[src/rtl/mem_access_ctrl.sv]
// Initiator-side controller for the synchronous data RAM: accepts one read/write
// request at a time, sequences the RAM strobes, waits out read latency, returns a done pulse.
module mem_access_ctrl #(
  parameter int unsigned ADDR_W   = 9,
  parameter int unsigned DATA_W   = 32,
  parameter int unsigned READ_LAT = 1
) (
  input  logic              clk,
  input  logic              clear,
  input  logic              req_valid,
  output logic              req_ready,
  input  logic              req_we,
  input  logic [ADDR_W-1:0] req_addr,
  input  logic [DATA_W-1:0] req_wdata,
  output logic              resp_done,
  output logic [DATA_W-1:0] resp_rdata,
  output logic              ram_read,
  output logic              ram_write,
  output logic [ADDR_W-1:0] ram_address,
  output logic [DATA_W-1:0] ram_data_in,
  input  logic [DATA_W-1:0] ram_data_out
);

  typedef enum logic [2:0] {
    IDLE,
    STROBE,
    WAIT,
    CAPTURE,
    DONE
  } state_e;

  localparam int unsigned CNT_W = 3;
  // WAIT spans READ_LAT-1 cycles, so the counter starts at READ_LAT-2 and exits at 0
  localparam logic [CNT_W-1:0] CNT_LOAD = (READ_LAT >= 2) ? CNT_W'(READ_LAT - 2) : '0;

  state_e              state_q, state_d;
  logic [ADDR_W-1:0]   mar_q, mar_d;
  logic [DATA_W-1:0]   mdr_q, mdr_d;
  logic                we_q, we_d;
  logic [CNT_W-1:0]    cnt_q, cnt_d;
  logic [DATA_W-1:0]   rdata_q, rdata_d;

  always_ff @(posedge clk or negedge clear) begin
    if (!clear) begin
      state_q <= IDLE;
      mar_q   <= '0;
      mdr_q   <= '0;
      we_q    <= 1'b0;
      cnt_q   <= '0;
      rdata_q <= '0;
    end else begin
      state_q <= state_d;
      mar_q   <= mar_d;
      mdr_q   <= mdr_d;
      we_q    <= we_d;
      cnt_q   <= cnt_d;
      rdata_q <= rdata_d;
    end
  end

  always_comb begin
    state_d = state_q;
    mar_d   = mar_q;
    mdr_d   = mdr_q;
    we_d    = we_q;
    cnt_d   = cnt_q;
    rdata_d = rdata_q;
    unique case (state_q)
      IDLE: begin
        if (req_valid) begin
          mar_d   = req_addr;
          mdr_d   = req_wdata;
          we_d    = req_we;
          state_d = STROBE;
        end
      end
      STROBE: begin
        if (we_q) begin
          state_d = DONE;
        end else if (READ_LAT == 1) begin
          state_d = CAPTURE;
        end else begin
          cnt_d   = CNT_LOAD;
          state_d = WAIT;
        end
      end
      WAIT: begin
        if (cnt_q == '0) begin
          state_d = CAPTURE;
        end else begin
          cnt_d = cnt_q - 1'b1;
        end
      end
      CAPTURE: begin
        rdata_d = ram_data_out;
        state_d = DONE;
      end
      DONE: begin
        state_d = IDLE;
      end
      default: begin
        state_d = IDLE;
      end
    endcase
  end

  assign req_ready   = (state_q == IDLE);
  assign resp_done   = (state_q == DONE);
  assign ram_write   = (state_q == STROBE) &&  we_q;
  assign ram_read    = (state_q == STROBE) && !we_q;
  assign ram_address = mar_q;
  assign ram_data_in = mdr_q;
  assign resp_rdata  = rdata_q;

endmodule

[config.mk]
export PLATFORM = asap7
export DESIGN_NAME = mem_access_ctrl
export DESIGN_NICKNAME = d
export VERILOG_FILES = /design/src/rtl/mem_access_ctrl.sv
export SDC_FILE = /design/constraint.sdc
export NUM_CORES = 1
export LEC_CHECK = 0
export BUFFER_PORTS_ARGS = -buffer_cell BUFx2_ASAP7_75t_R
export CAP_MARGIN = 20
export CORE_MARGIN = 1
export CORE_UTILIZATION = 40
export CORNER = BC
export CTS_BUF_LIST = BUFx8_ASAP7_75t_R
export CTS_CLUSTER_DIAMETER = 8
export DETAILED_ROUTE_END_ITERATION = 7
export PLACE_DENSITY = 0.68
export SETUP_SLACK_MARGIN = 40.0
export SYNTH_ARGS = -nofsm -noshare
export SYNTH_HDL_FRONTEND = slang
export SYNTH_SLANG_ARGS = --single-unit
[constraint.sdc]
# times in ps, capacitances in fF
create_clock -name clk -period 354 [get_ports clk]
set_input_delay 70.8 -clock clk [delete_from_list [all_inputs] [get_ports clk]]
set_output_delay 70.8 -clock clk [all_outputs]
set_load 5 [all_outputs]
==> results of run 1 <==
## final timing paths
check	from	end	slack, ps	depth (start not counted)
setup / recovery	state_q[0]	req_ready	84	3
hold / removal	cnt_q[2]	cnt_q[2]	40	1
setup reg to reg	state_q[0]	ram_data_in[3]	115	3
hold reg to reg	cnt_q[2]	cnt_q[2]	40	1
max in group asynchronous	clear	state_q[2]	220	2
min in group asynchronous	clear	ram_data_in[16]	60	1
## cells in the final DEF, fill, tap and decap left out, drive strengths merged, types with 3 or more instances in the layout
cell       instances
OR4               33
AO21              42
INV               84
AND3               4
AND4               3
NOR2              43
TIEHI             80
BUF              168
DFFASRHQN         80
OA21              33
## metrics by stage
| stage | std cells | cell area [sq um] |
|---|---|---|
| 2_1_floorplan | 433 | 55.81 |
| 3_3_place_gp | 652 | 67.59 |
| 3_5_place_dp | 652 | 67.59 |
| 4_1_cts | 665 | 69.37 |
| 5_1_grt | 665 | 69.37 |
| 6_report | 665 | 69.37 |
## state kept, by name (all words and copies together), names as in the netlist
signal / count
ram_data_in: 32
we_q: 1
resp_rdata: 32
cnt_q: 3
state_q: 3
ram_address: 9
## layer usage
metal,up-vias,part of all wire (%)
M3,244,45
M6,0,0
M5,0,11
M2,2035,36
M4,123,7.5
M7,-,0
M1,1486,-
## critical path, cell delays in order, from the launching register on
cell         delay, ps
DFFASRHQNx1         69
BUFx3               39
AND3x1              24
BUFx2               20
## power by group through the flow
stage | clock [W] | sequential [W] | combinational (W)
after floorplan | 0 | 0.000670 | 0.000821
after global placement | 0 | 0.000693 | 0.00102
after detailed placement | 0 | 0.000693 | 0.00103
after CTS | 0.000234 | 0.000688 | 0.00103
after global routing | 0.000245 | 0.000697 | 0.00106
final | 0.000231 | 0.000686 | 0.00102
## cell families (layout without fill, tap and decap cells)
kind of cell	after synthesis	count (layout)	share of synthesized area [%]
and+or+nand+nor	90	90	16.04
buffers and inverters	104	252	11.31
DFF	80	80	57.92
other	1	80	0.08354
AOI/OAI and AO/OA	79	79	14.65
## cell type report
cell class,instances,area share [%]
sequential,80,43.72
multi-input combinational,169,23.18
timing repair buffer,159,16.92
inverter,80,5.044
tie,80,5.044
tap,84,3.531
clock buffer,9,2.270
clock inverter,4,0.2942
## cell usage after synthesis, types with 2 or more instances
master	instances	area share (%)
OR4x1	33	6.4
AND4x1	3	0.58
OR2x2	2	0.33
DFFASRHQNx1	80	58
BUFx6f	2	0.56
OA21x2	33	6.4
BUFx3	10	1.7
BUFx2	10	1.4
AND2x2	2	0.33
INVx1	80	6.7
AO21x2	10	1.9
AND3x1	4	0.67
BUFx12f	2	1.0
OR3x1	2	0.33
NOR2x1	43	7.2
AO21x1	32	5.3
==> metrics.md, run 1 <==
| Metric | Value |
|---|---|
| Critical path startpoint category | `flop` |
| Post-layout util | `a little over half` |
| H-tree depth | `3` |
| Post-cts resize count | `0` |
| Yosys warns | `1` |
| Synth async-reset ratio | `100.0%` |
| M2 wire length | `411 microns` |
| Clk sinks | `80` |
| Final GP Congestion | `0.5260` |
| Die height | `13.44 microns` |
| Synthesis-stage register bit count | `80` |
| Leakage | `~30 nW` |
| Pint | `0.001120 W` |
| First-pass GRT wire length | `1805 microns` |
| Main flop type after synthesis | `DFFASRHQNx1` |
| Share of layout cells above drive strength 1 | `between 30% and 40%` |
| Postcts setup bufs | `0` |
| Status | `finished, final reports clean` |
| Antenna Nets Post-Route | `0` |
| Fill cells | `709` |
| Initial Util | `40.52%` |
| Number of I/O port buffers | `around 150` |
| Clock Tree Buf Depth | `2` |
| Clock Skews | `2.009 ps` |
| Avg Cell Area, Syn | `0.1479 sq um` |
| DIE WIDTH | `13.44 microns` |
| Global route overflow | `0` |
| # rows | `42` |
| Crit path max fanout | `27` |
| Avg WL per Cell | `roughly 1.7 microns` |
| Die ar. | `180.6 sq um` |
| Register share of total power | `between 30% and 40%` |
| Clk root buf | `BUFx8` |
| Minimum clock period | `269.6 ps` |
| Req. time, crit path | `283 ps` |
| Slew HR | `45.94%` |
| Total Wirelength | `1134 microns` |
| Area growth from synthesis to layout | `32.50%` |
| Multi-input gate area | `approximately 16 sq um` |
| Vias per cell | `5.847` |
| Unique masters post-synth | `22` |
| Pin count of the biggest net entering global routing | `48` |
| Number of nets in the layout | `656` |
| Sequential share of the synthesized area | `57.92%` |
| Max Freq | `3.709 GHz` |
| Hold_ws | `39.89 ps` |
| Clock latency on the worst-skew pair | `about 40 ps` |
| Clock-pin slew on the worst setup and hold paths | `11 ps` |
| Reg area | `30.33 sq um` |
| Maxcap violations | `0` |
| M4 wire len | `85 microns` |
| Ports | `154` |
| Setup ws final | `84.39 ps` |
| Worst path arrival time | `199 ps` |
| Critical path type | `reg -> out` |
| Global-route layer with the greatest usage | `M2` |
| Initial drt markers | `97` |
| Logic pwr share | `between 50% and 60%` |
| ANT cells | `0` |
| Via count | `slightly below 4k` |
| Clock Power Share | `between 10% and 20%` |
| Fin crit share | `76.16%` |
| Post-DP HPWL | `around 850 microns` |
| Fin. Hold Viols | `0` |
| Pre-CTS setup slack | `118.7 ps` |
| RSZ-0062 raised after global routing | `false` |
| Critical Path Sink Type | `primary output` |
| M3 WL post-DR | `513 microns` |
| Final setup TNS | `0 ps` |
| Clock buffers created by TritonCTS | `9` |
| Hold-fix buffers, CTS | `0` |
| M4 Usage GRT | `under 10%` |
| GR Util All Layers | `7.879%` |
| M2 Use GR | `16.38%` |
| Psw | `0.0008198 W` |
| Vias in the first global route | `~3.9k` |
| Worst vdd ir | `8.034 mV` |
| Slew at the pin closest to its max-slew limit | `173.0 ps` |
| # setup viols final | `0` |
| Syn Std Cell Area | `52.36 sq um` |
| Final Power | `0.001940 W` |
| Drc violations | `0` |
| PwrDens | `27,970 mW/mm^2` |
| Post-Synthesis Cells | `354` |
| HP Class | `reg -> reg` |
| Switching share of power | `42.26%` |
| CTS tree | `built` |
| GR Util M3 | `14.57%` |
| Fin. max-slew vios | `0` |
| Placeable Area | `129.2 sq um` |
| Pre-antenna DRT Iters | `3` |
No activity file was read; power rests on OpenSTA's default activity.
==> run 2, diff against run 1 <==
--- a/config.mk
+++ b/config.mk
@@ -13,7 +13,7 @@
 export CTS_BUF_LIST = BUFx8_ASAP7_75t_R
 export CTS_CLUSTER_DIAMETER = 8
 export DETAILED_ROUTE_END_ITERATION = 7
-export PLACE_DENSITY = 0.68
+export PLACE_DENSITY = 0.7
 export SETUP_SLACK_MARGIN = 40.0
 export SYNTH_ARGS = -nofsm -noshare
 export SYNTH_HDL_FRONTEND = slang
==> constraint.sdc (replaced) <==
# times in ps, capacitances in fF
create_clock -name clk -period 240 [get_ports clk]
set_input_delay 48 -clock clk [delete_from_list [all_inputs] [get_ports clk]]
set_output_delay 48 -clock clk [all_outputs]
set_load 5 [all_outputs]
==> run 2 against run 1 <==
  * Clock power grew 74%
  * Core utilization increased by 1.8 points
  * Final area is 3.4% higher
  * Clock skew about the same
  * Critical path type unchanged
  * Critical endpoint is now ram_read
  * Largest cell class unchanged
==> metrics.md, run 2 (synthesized netlist as in run 1, its figures left out) <==
| Metric | Value |
|---|---|
| Maxcap violations | `0 (unchanged)` |
| Leading cell type in the layout, fill and taps excluded | `BUFx2` |
| HP Class | `in -> async` |
| Req. time, crit path | `192 ps (-91 ps)` |
| GR Util All Layers | `8.202% (+0.32 points)` |
| Total Wirelength | `1193 microns (+5.2%)` |
| Worst path arrival time | `154 ps (-45 ps)` |
| Initial drt markers | `84 (-13%)` |
| CTS tree | `built` |
| Antenna Nets Post-Route | `0 (unchanged)` |
| DIE WIDTH | `13.44 microns (unchanged)` |
| RSZ-0062 raised after global routing | `true` |
| Critical Path Sink Type | `primary output` |
| Minimum clock period | `202.0 ps` |
| Pin count of the biggest net entering global routing | `34 (-29%)` |
| Critical path type | `reg -> out` |
| Fin. max-slew vios | `0 (unchanged)` |
| Initial Util | `40.52% (unchanged)` |
| ANT cells | `0 (unchanged)` |
| Final Power | `0.003006 W (+55%)` |
| Share of layout cells above drive strength 1 | `40.00% (+2.3 points)` |
| Pre-CTS setup slack | `52.18 ps (-66.50 ps)` |
| Die ar. | `180.6 sq um (unchanged)` |
| Clk sinks | `80 (unchanged)` |
| Via count | `3,994 (+2.7%)` |
| Post-layout util | `55.52% (+1.8 points)` |
| # setup viols final | `0 (unchanged)` |
| Crit path max fanout | `3 (-89%)` |
| Number of I/O port buffers | `153 (unchanged)` |
| Fin. Hold Viols | `0 (unchanged)` |
| Area growth from synthesis to layout | `37.01%` |
| Avg WL per Cell | `1.744 microns (+2.3%)` |
| Max Freq | `4.951 GHz` |
| Clk root buf | `BUFx8` |
| Clock-pin slew on the worst setup and hold paths | `12 ps (about the same)` |
| Global route overflow | `0 (unchanged)` |
| Leakage | `32.30 nW (+8.0%)` |
| Most frequent cells in the layout | `150 x BUFx2, 80 x INVx1, 80 x DFFASRHQNx1, 80 x TIEHIx1, 43 x NOR2x1` |
| Setup ws final | `38.03 ps (-46.36 ps)` |
| # rows | `42 (unchanged)` |
| Slew at the pin closest to its max-slew limit | `93.82 ps (-79.16 ps)` |
| Clock Skews | `2.040 ps (+0.03108 ps)` |
| PwrDens | `41,900 mW/mm^2 (+50%)` |
| Critical path startpoint category | `flop` |
| Fill cells | `706 (-0.42%)` |
| Worst vdd ir | `11.08 mV (+38%)` |
| Slew HR | `70.68% (+25 points)` |
| Hold-fix buffers, CTS | `0 (unchanged)` |
| Final setup TNS | `0 ps (unchanged)` |
| Fin crit share | `84.15%` |
| Vias in the first global route | `3,909 (-0.79%)` |
| Final GP Congestion | `0.5350 (+1.7%)` |
| Ports | `154 (unchanged)` |
| Vias per cell | `5.839 (-0.13%)` |
| Post-DP HPWL | `886.5 microns (+4.6%)` |
| Clock latency on the worst-skew pair | `40 ps (about the same)` |
| Pre-antenna DRT Iters | `4 (+1)` |
| Number of nets in the layout | `672 (+2.4%)` |
| Clock buffers created by TritonCTS | `9 (unchanged)` |
| Clock Tree Buf Depth | `2 (unchanged)` |
| First-pass GRT wire length | `1861 microns (+3.1%)` |
| Placeable Area | `129.2 sq um (unchanged)` |
| Status | `finished, final reports clean` |
| Die height | `13.44 microns (unchanged)` |
| H-tree depth | `3 (unchanged)` |
| Drc violations | `0 (unchanged)` |
-- run 2: cell count changes in the layout (fill, tap and decap cells not counted), sizes merged --
| cell | before | now |
|---|---|---|
| BUF | 168 | 187 |
-- run 2: area by class of cell --
cell class                 instances  area (sq um)  area share, %
tap                               84         2.449          3.415
multi-input combinational        169         16.08          22.42
sequential                        80         30.33          42.28
clock buffer                      12         2.100          2.927
inverter                          80         3.514          4.898
tie                               80         3.499          4.878
timing repair buffer             175         13.54          18.88
clock inverter                     4        0.2187         0.3049
-- run 2: final timing paths --
kind,endpoint,depth (start not counted),start,slack (ps)
setup / recovery,ram_read,3,state_q[1],38
hold / removal,ram_address[7],1,clear,18
setup reg to reg,ram_data_in[0],5,state_q[1],39
hold reg to reg,cnt_q[2],1,cnt_q[2],41
max in group asynchronous,resp_rdata[31],2,clear,153
min in group clk,ram_data_in[30],2,req_wdata[30],19
-- run 2: timing repair --
item | CTS | global route
endpoints found under the setup margin | 4 | 4
pin swaps | 1 | 0
setup buffers | 7 | 2
cloned | 2 | 0
resized for setup | 7 | 2
-- run 2: critical path: stages (launching register included) --
cell and delay (ps):
DFFASRHQNx1 48, BUFx3 18, AND4x1 27, BUFx3 20
-- run 2: report_power, final --
part           leakage [nW]  switching (W)  internal (W)  total [W]
clock                  1.94       0.000173      0.000230   0.000403
sequential             9.37       0.000141      0.000857   0.000998
combinational          21.0       0.000922      0.000682    0.00160
-- run 2: stage by stage --
step                hold WS, ps  cell area, sq um  instances
global route              16.96             71.73        684
floorplan                 31.10             55.81        433
global placement          39.41             68.26        657
detailed placement        40.06             68.26        657
CTS                       18.79             71.53        682
finish                    17.92             71.73        684
-- run 2: per-layer routing --
| metal | global-route usage [%] | wire, microns | vias to the layer above |
|---|---|---|---|
| M3 | 16.57 | 587 | 264 |
| M6 | 0 | 0 | 0 |
| M4 | 2.285 | 92 | 122 |
| M2 | 16.38 | 401 | 2087 |
| M5 | 5.267 | 112 | 0 |
| M7 | 0 | 0 | - |
| M1 | - | - | 1521 |
==> run 3, diff against run 2 <==
--- a/config.mk
+++ b/config.mk
@@ -13,7 +13,7 @@
 export CTS_BUF_LIST = BUFx8_ASAP7_75t_R
 export CTS_CLUSTER_DIAMETER = 8
 export DETAILED_ROUTE_END_ITERATION = 7
-export PLACE_DENSITY = 0.7
+export PLACE_DENSITY = 0.68
 export SETUP_SLACK_MARGIN = 40.0
 export SYNTH_ARGS = -nofsm -noshare
 export SYNTH_HDL_FRONTEND = slang
==> constraint.sdc (replaced) <==
# times in ps, capacitances in fF
create_clock -name clk -period 204 [get_ports clk]
set_input_delay 40.8 -clock clk [delete_from_list [all_inputs] [get_ports clk]]
set_output_delay 40.8 -clock clk [all_outputs]
set_load 5 [all_outputs]
==> run 3 against run 2 <==
  * Worst hold slack worse by 6.5 ps
  * Sequential share of layout area fell by 2.4 points
  * Global-route usage is 0.11 points lower
  * Core utilization rose by 3.3 points
  * Clock power up 18%
  * Sequential power grew 21%
  * Cell count grew 1.8%
  * Critical endpoint unchanged
==> metrics.md, run 3 (synthesized netlist as in run 1, its figures left out) <==
| Metric | Value |
|---|---|
| Minimum clock period | `199.5 ps` |
| Critical Path Sink Type | `primary output` |
| Final GP Congestion | `0.5394 (+0.82%)` |
| Placeable Area | `129.2 sq um (unchanged)` |
| Slew HR | `66.26% (-4.4 points)` |
| Slew at the pin closest to its max-slew limit | `108.0 ps (+14.16 ps)` |
| Clock Tree Buf Depth | `2 (unchanged)` |
| # rows | `42 (unchanged)` |
| Max Freq | `between 5 and 6 GHz` |
| Critical path cell sequence | `INVx1 > AND4x1 > BUFx3` |
| GR Util All Layers | `8.093% (-0.11 points)` |
| Die ar. | `180.6 sq um (unchanged)` |
| Fin. Hold Viols | `0 (unchanged)` |
| Pre-CTS setup slack | `28.61 ps (-23.58 ps)` |
| Vias in the first global route | `3,896 (-0.33%)` |
| Area growth from synthesis to layout | `45.08%` |
| Die height | `13.44 microns (unchanged)` |
| Clock Skews | `2.509 ps (+0.4689 ps)` |
| Antenna Nets Post-Route | `0 (unchanged)` |
| PwrDens | `49,800 mW/mm^2 (+19%)` |
| Fin. max-slew vios | `0 (unchanged)` |
| Vias per cell | `5.921 (+1.4%)` |
| Slowest stage delay, CP | `53 ps (+5 ps)` |
| Total Wirelength | `1221 microns (+2.3%)` |
| Final Power | `0.003783 W (+26%)` |
| # setup viols final | `0 (unchanged)` |
| Req. time, crit path | `163 ps (-29 ps)` |
| Global route overflow | `0 (unchanged)` |
| Clock latency on the worst-skew pair | `40 ps (about the same)` |
| CTS tree | `built` |
| Clock buffers created by TritonCTS | `9 (unchanged)` |
| Worst vdd ir | `16.46 mV (+49%)` |
| Drc violations | `0 (unchanged)` |
| Most frequent cells in the layout | `145 x BUFx2, 80 x INVx1, 80 x DFFASRHQNx1, 80 x TIEHIx1` |
| Ports | `154 (unchanged)` |
| Leakage | `36.73 nW (+14%)` |
| Post-layout util | `58.79% (+3.3 points)` |
| Fin crit share | `97.77%` |
| Clk sinks | `80 (unchanged)` |
| Maxcap violations | `0 (unchanged)` |
| Worst path arrival time | `159 ps (+5 ps)` |
| Hold-fix buffers, CTS | `0 (unchanged)` |
| Pin count of the biggest net entering global routing | `54 (+59%)` |
| Clock-pin slew on the worst setup and hold paths | `12 ps (about the same)` |
| Critical path startpoint category | `flop` |
| Initial Util | `40.52% (unchanged)` |
| Critical path type | `reg -> out` |
| Share of layout cells above drive strength 1 | `46.24% (+6.2 points)` |
| Post-DP HPWL | `855.1 microns (-3.5%)` |
| Final setup TNS | `0 ps (unchanged)` |
| DIE WIDTH | `13.44 microns (unchanged)` |
| Pre-antenna DRT Iters | `3 (-1)` |
| Avg WL per Cell | `1.754 microns (+0.58%)` |
| First-pass GRT wire length | `1845 microns (-0.86%)` |
| Leading cell type in the layout, fill and taps excluded | `BUFx2` |
| Crit path max fanout | `5 (+2)` |
| Clk root buf | `BUFx8` |
| Initial drt markers | `84 (unchanged)` |
| Setup ws final | `4.543 ps (-33.49 ps)` |
| ANT cells | `0 (unchanged)` |
| Critical-path top delay cell | `DFFASRHQNx1` |
| HP Class | `in -> async` |
| Via count | `4,121 (+3.2%)` |
| Number of nets in the layout | `684 (+1.8%)` |
| Number of I/O port buffers | `153 (unchanged)` |
| H-tree depth | `3 (unchanged)` |
| Status | `finished, final reports clean` |
| Flop2flop setup slack | `23 ps (-16 ps)` |
| RSZ-0062 raised after global routing | `true` |
## run 3: cell types whose count changed in the layout (fill, tap and decap cells not counted), sizes merged
cell / delta
BUF: +12
## run 3: worst paths after layout
check,start,endpoint,depth (start not counted)
max,state_q[0],ram_read,3
min,clear,ram_data_in[13],2
max reg2reg,state_q[1],ram_data_in[2],5
min reg2reg,cnt_q[2],cnt_q[2],1
max in group asynchronous,clear,resp_rdata[0],2
min in group clk,req_addr[5],ram_address[5],2
## run 3: timing repair
| action | 4_1_cts | 5_1_grt |
|---|---|---|
| gates cloned | 2 | 6 |
| resized for setup | 9 | 64 |
| setup buffers | 7 | 8 |
| endpoints found under the setup margin | 40 | 54 |
| pin swaps | 2 | 21 |
| hold endpoints to repair | 0 | 0 |
## run 3: critical path, delay by kind of cell (launching register included)
family / cells / cell delay (ps)
DFF: 1 / 53
and+or+nand+nor: 1 / 28
buffers and inverters: 2 / 36
## run 3: routing by layer
layer	vias up	wire [microns]	track usage [%]
M1	1545	-	-
M2	2172	425	16.86
M3	271	562	14.58
M4	133	104	2.729
M5	0	129	6.288
M6	0	0	0
M7	-	0	0
## run 3: cell type report
type	count	area, sq um
well taps	84	2.449
inverters	80	3.514
tie cells	80	3.499
flip-flops and latches	80	30.33
repair buffers	187	15.95
clock buffers	12	2.100
clock inverters	4	0.2187
fillers	708	53.25
multi-input cells	169	17.90
## run 3: through the flow
step                      instances  cell area (sq um)  hold WS [ps]
after floorplan                 433              55.84         23.90
after global placement          657              68.28         39.24
after detailed placement        657              68.28         39.35
after CTS                       682              71.66         10.75
after global routing            696              75.96         9.115
final                           696              75.96         11.47
## run 3: where the power goes
| group | total, W | switching (W) | internal, W |
|---|---|---|---|
| Clock | 0.000474 | 0.000204 | 0.000270 |
| Sequential | 0.00121 | 0.000200 | 0.00101 |
| Combinational | 0.00210 | 0.00115 | 0.000951 |
| Total | 0.00378 | 0.00155 | 0.00223 |
